### config.mk
export PLATFORM = ihp-sg13g2
export DESIGN_NAME = approx_adder_error_monitor
export DESIGN_NICKNAME = d
export VERILOG_FILES = /design/src/rtl/approx_adder_error_monitor.sv
export SDC_FILE = /design/constraint.sdc
export NUM_CORES = 1
export LEC_CHECK = 0
export BUFFER_PORTS_ARGS = -buffer_cell sg13g2_buf_2
export CAP_MARGIN = 20
export CORE_MARGIN = 20
export CORE_UTILIZATION = 40
export CTS_CLUSTER_SIZE = 8
export DETAILED_ROUTE_END_ITERATION = 6
export HOLD_SLACK_MARGIN = 0.1
export PLACE_DENSITY = 0.56
export SYNTH_ARGS = -nofsm -noshare
export SYNTH_HDL_FRONTEND = slang
export SYNTH_SLANG_ARGS = --single-unit
### constraint.sdc
create_clock -name clk -period 3 [get_ports clk]
set_input_delay 0.6 -clock clk [delete_from_list [all_inputs] [get_ports clk]]
set_output_delay 0.6 -clock clk [all_outputs]
set_load 0.1 [all_outputs]
### src/rtl/approx_adder_error_monitor.sv
// Error-metric accumulator for an approximate adder: counts mismatches, sums and tracks the peak |exact - approx| over a window.
// Optional Hamming-distance accumulation (err_bits output) is enabled with `define APPROX_MON_HAMMING_EN.
module approx_adder_error_monitor #(
    parameter int WIDTH       = 16,
    parameter int NUM_SAMPLES = 10000,
    parameter int ACC_W       = 40,
    parameter int CNT_W       = 32
) (
    input  logic             clk,
    input  logic             rst_n,
    input  logic             start,
    input  logic             in_valid,
    output logic             in_ready,
    input  logic [WIDTH-1:0] op_a,
    input  logic [WIDTH-1:0] op_b,
    input  logic             carry_in,
    input  logic [WIDTH:0]   approx_sum,
    output logic             busy,
    output logic             done,
    output logic [CNT_W-1:0] sample_count,
    output logic [CNT_W-1:0] err_count,
    output logic [ACC_W-1:0] err_total,
    output logic [WIDTH:0]   err_max
`ifdef APPROX_MON_HAMMING_EN
    ,
    output logic [CNT_W-1:0] err_bits
`endif
);

    localparam int SUM_W = ((ACC_W > WIDTH + 1) ? ACC_W : WIDTH + 1) + 1;

    typedef enum logic [1:0] {
        S_IDLE,
        S_RUN,
        S_DRAIN,
        S_DONE
    } state_t;

    state_t r_state;
    state_t w_state_next;

    logic             w_accept;
    logic             w_start;
    logic             w_last;
    logic [WIDTH:0]   w_exact;

    logic             r_s1_valid;
    logic [WIDTH:0]   r_s1_exact;
    logic [WIDTH:0]   r_s1_approx;

    logic             w_s1_ge;
    logic [WIDTH:0]   w_dist;
    logic             w_mismatch;

    logic             r_s2_valid;
    logic [WIDTH:0]   r_s2_dist;
    logic             r_s2_mismatch;

    logic [CNT_W-1:0] r_sample_count;
    logic [CNT_W-1:0] r_err_count;
    logic [ACC_W-1:0] r_err_total;
    logic [WIDTH:0]   r_err_max;

    logic [SUM_W-1:0] w_total_sum;
    logic [ACC_W-1:0] w_total_sat;

    assign w_accept = in_valid && (r_state == S_RUN);
    assign w_start  = start && ((r_state == S_IDLE) || (r_state == S_DONE));
    assign w_last   = (r_sample_count == CNT_W'(NUM_SAMPLES - 1));

    always_ff @(posedge clk or negedge rst_n) begin
        if (!rst_n) begin
            r_state <= S_IDLE;
        end else begin
            r_state <= w_state_next;
        end
    end

    always_comb begin
        w_state_next = r_state;
        in_ready     = 1'b0;
        busy         = 1'b0;
        done         = 1'b0;
        case (r_state)
            S_IDLE: begin
                if (start) w_state_next = S_RUN;
            end
            S_RUN: begin
                in_ready = 1'b1;
                busy     = 1'b1;
                if (w_accept && w_last) w_state_next = S_DRAIN;
            end
            S_DRAIN: begin
                busy = 1'b1;
                // Once stage 1 is empty, stage 2 retires on this edge, so results are final in DONE.
                if (!r_s1_valid) w_state_next = S_DONE;
            end
            S_DONE: begin
                done = 1'b1;
                if (start) w_state_next = S_RUN;
            end
            default: w_state_next = S_IDLE;
        endcase
    end

    assign w_exact = ({1'b0, op_a} + {1'b0, op_b}) + {{WIDTH{1'b0}}, carry_in};

    always_ff @(posedge clk or negedge rst_n) begin
        if (!rst_n) begin
            r_s1_valid  <= 1'b0;
            r_s1_exact  <= '0;
            r_s1_approx <= '0;
        end else begin
            r_s1_valid <= w_accept;
            if (w_accept) begin
                r_s1_exact  <= w_exact;
                r_s1_approx <= approx_sum;
            end
        end
    end

    // Compare-and-subtract keeps the distance unsigned and free of wrap-around.
    assign w_s1_ge    = (r_s1_exact >= r_s1_approx);
    assign w_dist     = w_s1_ge ? (r_s1_exact - r_s1_approx) : (r_s1_approx - r_s1_exact);
    assign w_mismatch = (r_s1_exact != r_s1_approx);

    always_ff @(posedge clk or negedge rst_n) begin
        if (!rst_n) begin
            r_s2_valid    <= 1'b0;
            r_s2_dist     <= '0;
            r_s2_mismatch <= 1'b0;
        end else begin
            r_s2_valid <= r_s1_valid;
            if (r_s1_valid) begin
                r_s2_dist     <= w_dist;
                r_s2_mismatch <= w_mismatch;
            end
        end
    end

    assign w_total_sum = SUM_W'(r_err_total) + SUM_W'(r_s2_dist);
    assign w_total_sat = (w_total_sum > SUM_W'({ACC_W{1'b1}})) ? {ACC_W{1'b1}}
                                                               : w_total_sum[ACC_W-1:0];

    always_ff @(posedge clk or negedge rst_n) begin
        if (!rst_n) begin
            r_sample_count <= '0;
            r_err_count    <= '0;
            r_err_total    <= '0;
            r_err_max      <= '0;
        end else if (w_start) begin
            r_sample_count <= '0;
            r_err_count    <= '0;
            r_err_total    <= '0;
            r_err_max      <= '0;
        end else begin
            if (w_accept) begin
                r_sample_count <= r_sample_count + CNT_W'(1);
            end
            if (r_s2_valid) begin
                r_err_count <= r_err_count + CNT_W'(r_s2_mismatch);
                r_err_total <= w_total_sat;
                if (r_s2_dist > r_err_max) begin
                    r_err_max <= r_s2_dist;
                end
            end
        end
    end

    assign sample_count = r_sample_count;
    assign err_count    = r_err_count;
    assign err_total    = r_err_total;
    assign err_max      = r_err_max;

`ifdef APPROX_MON_HAMMING_EN
    localparam int POP_W = $clog2(WIDTH + 2);

    logic [WIDTH:0]   w_diff_bits;
    logic [POP_W-1:0] w_pop;
    logic [POP_W-1:0] r_s2_pop;
    logic [CNT_W:0]   w_bits_sum;
    logic [CNT_W-1:0] r_err_bits;

    assign w_diff_bits = r_s1_exact ^ r_s1_approx;

    always_comb begin
        w_pop = '0;
        for (int i = 0; i <= WIDTH; i++) begin
            w_pop = w_pop + POP_W'(w_diff_bits[i]);
        end
    end

    always_ff @(posedge clk or negedge rst_n) begin
        if (!rst_n) begin
            r_s2_pop <= '0;
        end else if (r_s1_valid) begin
            r_s2_pop <= w_pop;
        end
    end

    assign w_bits_sum = {1'b0, r_err_bits} + (CNT_W + 1)'(r_s2_pop);

    always_ff @(posedge clk or negedge rst_n) begin
        if (!rst_n) begin
            r_err_bits <= '0;
        end else if (w_start) begin
            r_err_bits <= '0;
        end else if (r_s2_valid) begin
            r_err_bits <= w_bits_sum[CNT_W] ? {CNT_W{1'b1}} : w_bits_sum[CNT_W-1:0];
        end
    end

    assign err_bits = r_err_bits;
`endif

endmodule

==> metrics.cfg, run 1 <==
[setup_path]
worstSetupEndpointType = flip-flop
critPathRequiredTime_ns = 3.23
path_max_fanout = 8
crit_arrival_ns = 2.83
startpoint_type = flip-flop
critPathKind = flip-flop to flip-flop

[flow_run]
cap_viol_max_count = 0

[sta]
maxSlewHeadroom = 0.797
setup_tns_ns = 0
fin_worst_skew_ns = 0.0295
rsz0062_at_grt = no
timing.fmax_mhz = 384
period_share = 0.867
hold_viol = 0
finalMaxSlewViolations = 0
tightestPinTransition_ns = 0.510
whs_ns = 0.306
drv_fanout = 1
finalSetupViolCount = 0
fin_crit_ns = 2.60

[synthesis]
ys_seq_area_frac = 0.395
ys_ff_latch = 177
syn_area_um2 = 22000
synth_cells = 1555
synth_cell_type_count = 34
syn-num-nets = 1609
syn_avg_cell_area_um2 = 14.1
yosysTopAreaCell = dfrbpq_1
yosys_warnings = 1
synth_top_area_frac = 0.395
ys_top_cells_by_area = dfrbpq_1 39%, nor2_1 5.4%, xnor2_1 5.2%

[floorplanning]
ioPinCount = 178
rows = 61
taps = 0
dieArea_um2 = 75300
die_y_um = 274
core_area_um2 = 54000
dieWidth_um = 274
start_util = 0.407

[power_and_ir_drop]
p_sw_frac = 0.390
power_density_nw_per_um2 = 464
p_seq_frac = 0.389
cellLeakagePower_nw = 1940
p_int_mw = 7.08
p_clk_frac = 0.209
power_switching_mw = 4.52
vdd_ir_drop_max_mv = 3.82
p_comb_frac = 0.403

[clocking]
cts_hold_buffers = 0
clk_latency_ns = 0.39
clock-sinks = 177
cts_setup_buffers = 0
cts_tree = done
postCtsResizedCells = 0
htree_levels = 5
cts_buffers = 49
clockRootBuffer = buf_8
cts_buffer_depth = 3
clk_pin_slew_ns = 0.03

[routing]
num_vias = 11200
drt-total-wl_um = 48400
first_pass_iters = 5
dr.first_iter.drc_count = 541
vias_per_cell = 6.25
drc = 0
postRouteAntennaNets = 0
wl_per_cell_um = 27.1

[run_status]
outcome = finished, violations left
violations = max-fanout violations

[global_route]
grt_start_max_net_pins = 17
grt_usage = 0.0838
use_metal4 = 0.000284
use_metal3 = 0.146
antenna_found_initial = 0
grt_pass1_vias = 11500
overflow = 0
grt_pass1_wl_um = 76300
grt.metal2_usage = 0.194
busiest_layer = Metal2

[placed_design]
port_buffers = 177
hpwlAfterDp_um = 38100
gp_congestion = 0.548
placed_area_um2 = 23400

[finish]
layout-drive-gt1-share = 0.134
area_growth_pct = 13.7
antennaDiodeCount = 0
finalNetCount = 1826
finish.instance_area_um2 = 25000

[hold_path]
worstHoldPathType = flip-flop to flip-flop

[worst max-delay path, cell delays in order (launching register included)]
cell,delay (ns)
dfrbpq_1,0.25
buf_1,0.15
a21oi_1,0.08
nand2b_1,0.09
a221oi_1,0.22
nor4_2,0.12
a22oi_1,0.16
nor4_1,0.13
nand2b_1,0.12
a21oi_1,0.12
and4_1,0.20
buf_1,0.17
buf_1,0.20
buf_1,0.22
o21ai_1,0.11
a221oi_1,0.13
[sequential cells by signal, indices dropped and copies added, names as in the netlist]
name,flops
r_s1_valid,1
r_s1_approx,17
r_s2_dist,17
err_count,32
r_state,2
err_max,17
r_s1_exact,17
r_s2_mismatch,1
r_s2_valid,1
err_total,40
sample_count,32
[metrics by stage]
step           utilization  std cells  power, mW  setup WS (ns)
2_1_floorplan            -       1555       8.15          0.287
3_3_place_gp         0.433       1721       9.14          0.377
3_5_place_dp         0.433       1721       9.20          0.345
4_1_cts              0.463       1785       11.7          0.408
5_1_grt              0.463       1785       12.2          0.193
6_report             0.463       1785       11.6          0.398
[kinds of logic (layout without fill, tap and decap cells)]
family	count (synthesis)	in the layout	share of synthesized area
buffers and inverters	213	443	0.0668
muxes	19	19	0.0157
DFF	177	177	0.395
and+or+nand+nor	681	681	0.273
AOI/OAI and AO/OA	322	322	0.155
xor gates and xnor gates	143	143	0.0944
[cell usage in the layout, fill, tap and decap left out, types with 3 or more instances in the layout]
| cell type | synthesis | routed |
|---|---|---|
| nor2_1 | 164 | 164 |
| nand4_1 | 26 | 26 |
| mux2_1 | 19 | 19 |
| dfrbpq_1 | 177 | 177 |
| nand2b_1 | 49 | 49 |
| inv_1 | 95 | 110 |
| nand3_1 | 59 | 59 |
| a21oi_1 | 94 | 94 |
| a22oi_1 | 14 | 14 |
| buf_8 | 4 | 33 |
| xor2_1 | 64 | 64 |
| a21o_1 | 25 | 25 |
| buf_2 | 12 | 179 |
| o21ai_1 | 120 | 120 |
| nand2_1 | 147 | 147 |
| and3_1 | 12 | 12 |
| nand3b_1 | 14 | 14 |
| or2_1 | 19 | 19 |
| nor4_1 | 17 | 17 |
| or3_1 | 10 | 10 |
| buf_1 | 101 | 105 |
| or4_1 | 6 | 6 |
| xnor2_1 | 79 | 79 |
| and3_2 | 4 | 4 |
| nor4_2 | 3 | 3 |
| nor2b_1 | 34 | 34 |
| nor3_2 | 3 | 3 |
| nor3_1 | 40 | 40 |
| a221oi_1 | 69 | 69 |
| buf_16 | 0 | 16 |
| and2_1 | 59 | 59 |
| and4_1 | 13 | 13 |
[routing by layer]
layer / part of all wire / vias up / wire length (um)
Metal3: 0.48 / 160 / 23400
Metal5: 0.00019 / - / 9
Metal1: - / 5884 / -
Metal4: 0.021 / 2 / 1010
Metal2: 0.50 / 5105 / 24000
[cells in the mapped netlist]
master	count
or3_1	10
nor4_2	3
mux2_1	19
a221oi_1	69
nand3_1	59
or2_1	19
nor4_1	17
and2_1	59
a21o_1	25
o21ai_1	120
inv_1	95
nor3_1	40
and3_1	12
a21oi_1	94
and3_2	4
nor2b_1	34
xor2_1	64
buf_4	1
a22oi_1	14
nor2_2	1
nand2_1	147
nand2b_1	49
nor2b_2	1
or4_1	6
buf_2	12
buf_8	4
nand3b_1	14
buf_1	101
xnor2_1	79
dfrbpq_1	177
and4_1	13
nor2_1	164
nor3_2	3
nand4_1	26
[layout make-up]
class,instances,area [um2]
Sequential cell,177,8670
Inverter,95,517
Multi-Input combinational cell,1165,11800
Timing Repair Buffer,284,2390
Fill cell,3300,29000
Clock buffer,49,1500
Clock inverter,15,81.6
[power by group through the flow]
stage | clock network [mW] | logic [mW] | registers, mW
final | 2.42 | 4.67 | 4.51
after global routing | 2.57 | 5.04 | 4.61
after CTS | 2.46 | 4.67 | 4.52
after detailed placement | 0 | 4.66 | 4.54
after global placement | 0 | 4.61 | 4.53
after floorplan | 0 | 2.35 | 5.80
[final timing paths]
path / start / endpoint / slack, ns / depth (start not counted)
worst max-delay path: r_s2_dist[8] / err_total[6] / 0.40 / 15
worst min-delay path: err_total[25] / err_total[25] / 0.31 / 2
worst max register to register: r_s2_dist[8] / err_total[6] / 0.40 / 15
worst min register to register: err_total[25] / err_total[25] / 0.31 / 2
max in group asynchronous: rst_n / sample_count[14] / 1.72 / 4
min in group asynchronous: rst_n / err_total[24] / 0.64 / 2
(Power assumes the default switching activity.)
==> run 2, diff against run 1 <==
==> constraint.sdc (replaced) <==
create_clock -name clk -period 3 [get_ports clk]
set_input_delay 0.3 -clock clk [delete_from_list [all_inputs] [get_ports clk]]
set_output_delay 0.3 -clock clk [all_outputs]
set_load 0.1 [all_outputs]
==> metrics.cfg, run 2 (synthesis gave the netlist of run 1 again) <==
[clocking]
clockRootBuffer = buf_8
cts_tree = done
clk_latency_ns = 0.38
cts_buffer_depth = 3
clk_pin_slew_ns = 0.03
htree_levels = 5
postCtsResizedCells = 0
clock-sinks = 177
cts_hold_buffers = 17
cts_buffers = 49
cts_setup_buffers = 0

[routing]
wl_metal2_um = 24500
wl_per_cell_um = 27.0
vias_per_cell = 6.25
drt-total-wl_um = 48600
drc = 0
metal4_length_um = 963
postRouteAntennaNets = 0
dr.first_iter.drc_count = 481
num_vias = 11200
first_pass_iters = 5
route.metal3.wl_um = 23200

[placed_design]
hpwlAfterDp_um = 38500
port_buffers = 177
gp_congestion = 0.548
place_inst = 1718

[sta]
fin_crit_ns = 2.53
period_share = 0.845
setup_tns_ns = 0
fin_worst_skew_ns = 0.0198
drv_fanout = 1
hold_viol = 0
tightestPinTransition_ns = 0.444
rsz0062_at_grt = no
whs_ns = 0.175
maxSlewHeadroom = 0.823
timing.fmax_mhz = 395
finalSetupViolCount = 0
finalMaxSlewViolations = 0

[power_and_ir_drop]
power_switching_mw = 4.54
power_density_nw_per_um2 = 460
cellLeakagePower_nw = 1920
p_clk_frac = 0.207
p_int_mw = 7.09
p_seq_frac = 0.389
p_sw_frac = 0.390
vdd_ir_drop_max_mv = 14.1
p_comb_frac = 0.404

[finish]
utilization = 0.468
finalNetCount = 1840
antennaDiodeCount = 0
largest_reg_flops = 40
multi_input_area_um2 = 11800
fillers = 3319
regArea_um2 = 8670
layout-drive-gt1-share = 0.133
layout_commonest_cell = buf_2
area_growth_pct = 14.9
stdcell_count = 1799
final_cell_mix = 178 x buf_2, 177 x dfrbpq_1, 164 x nor2_1

[setup_path]
timing.rr.start = r_s2_dist[10]
worstSetupEndpointType = flip-flop
crit_arrival_ns = 2.77
critPathKind = flip-flop to flip-flop
worstSetupStartpoint = r_s2_dist[10]
path_max_fanout = 8
critPathRequiredTime_ns = 3.23
startpoint_type = flip-flop

[floorplanning]
core_area_um2 = 54000
dieWidth_um = 274
die_y_um = 274
taps = 0
start_util = 0.407
ioPinCount = 178
dieArea_um2 = 75300
rows = 61

[global_route]
antenna_found_initial = 0
grt_start_max_net_pins = 17
overflow = 0
grt_usage = 0.0837
grt_pass1_wl_um = 76300
grt_pass1_vias = 11600

[run_status]
violations = max-fanout violations
outcome = finished, violations left

[flow_run]
cap_viol_max_count = 0

[hold_path]
worstHoldPathType = input port to flip-flop
hold_start = op_a[0]

[run 2: worst paths after layout]
check / slack [ns] / cells after the start / to
hold / removal: 0.17 / 3 / r_s1_exact[0]
max in group asynchronous: 2.01 / 4 / r_s2_dist[14]
setup / recovery: 0.47 / 13 / err_total[10]
min in group asynchronous: 0.36 / 2 / err_total[39]
hold reg to reg: 0.30 / 2 / r_s1_exact[12]
setup reg to reg: 0.47 / 13 / err_total[10]
[run 2: power groups by stage]
stage / clock network, mW / registers [mW] / logic, mW
finish: 2.41 / 4.52 / 4.70
global route: 2.56 / 4.60 / 5.06
CTS: 2.45 / 4.53 / 4.70
detailed placement: 0 / 4.55 / 4.67
global placement: 0 / 4.52 / 4.63
floorplan: 0 / 5.80 / 2.35
[run 2: cell type report]
class | count | share of cell area
inverter | 95 | 0.0205
clock inverter | 15 | 0.00323
timing repair buffer | 298 | 0.105
sequential | 177 | 0.343
clock buffer | 49 | 0.0596
multi-input combinational | 1165 | 0.469
[run 2: layer usage]
layer	up-vias	track usage	share of wire
Metal5	-	0	0
Metal4	0	0.000114	0.020
Metal3	167	0.144	0.48
Metal2	5158	0.196	0.50
Metal1	5911	-	-
[run 2: critical path, stage by stage, from the launching register on]
cell and delay, ns:
dfrbpq_1 0.27, xor2_1 0.15, nand4_1 0.19, or4_1 0.29, a22oi_1 0.15, nor4_1 0.13
nand2b_1 0.12, a21oi_1 0.10, and4_1 0.18, buf_1 0.17, buf_1 0.18, buf_1 0.21
o21ai_1 0.11, a221oi_1 0.13
[run 2: through the flow]
stage                     area [um2]  power (mW)  setup slack, ns
after detailed placement       23400        9.22            0.470
after CTS                      25300        11.7            0.464
final                          25300        11.6            0.466
after floorplan                22000        8.15            0.287
after global routing           25300        12.2            0.281
after global placement         23400        9.16            0.552
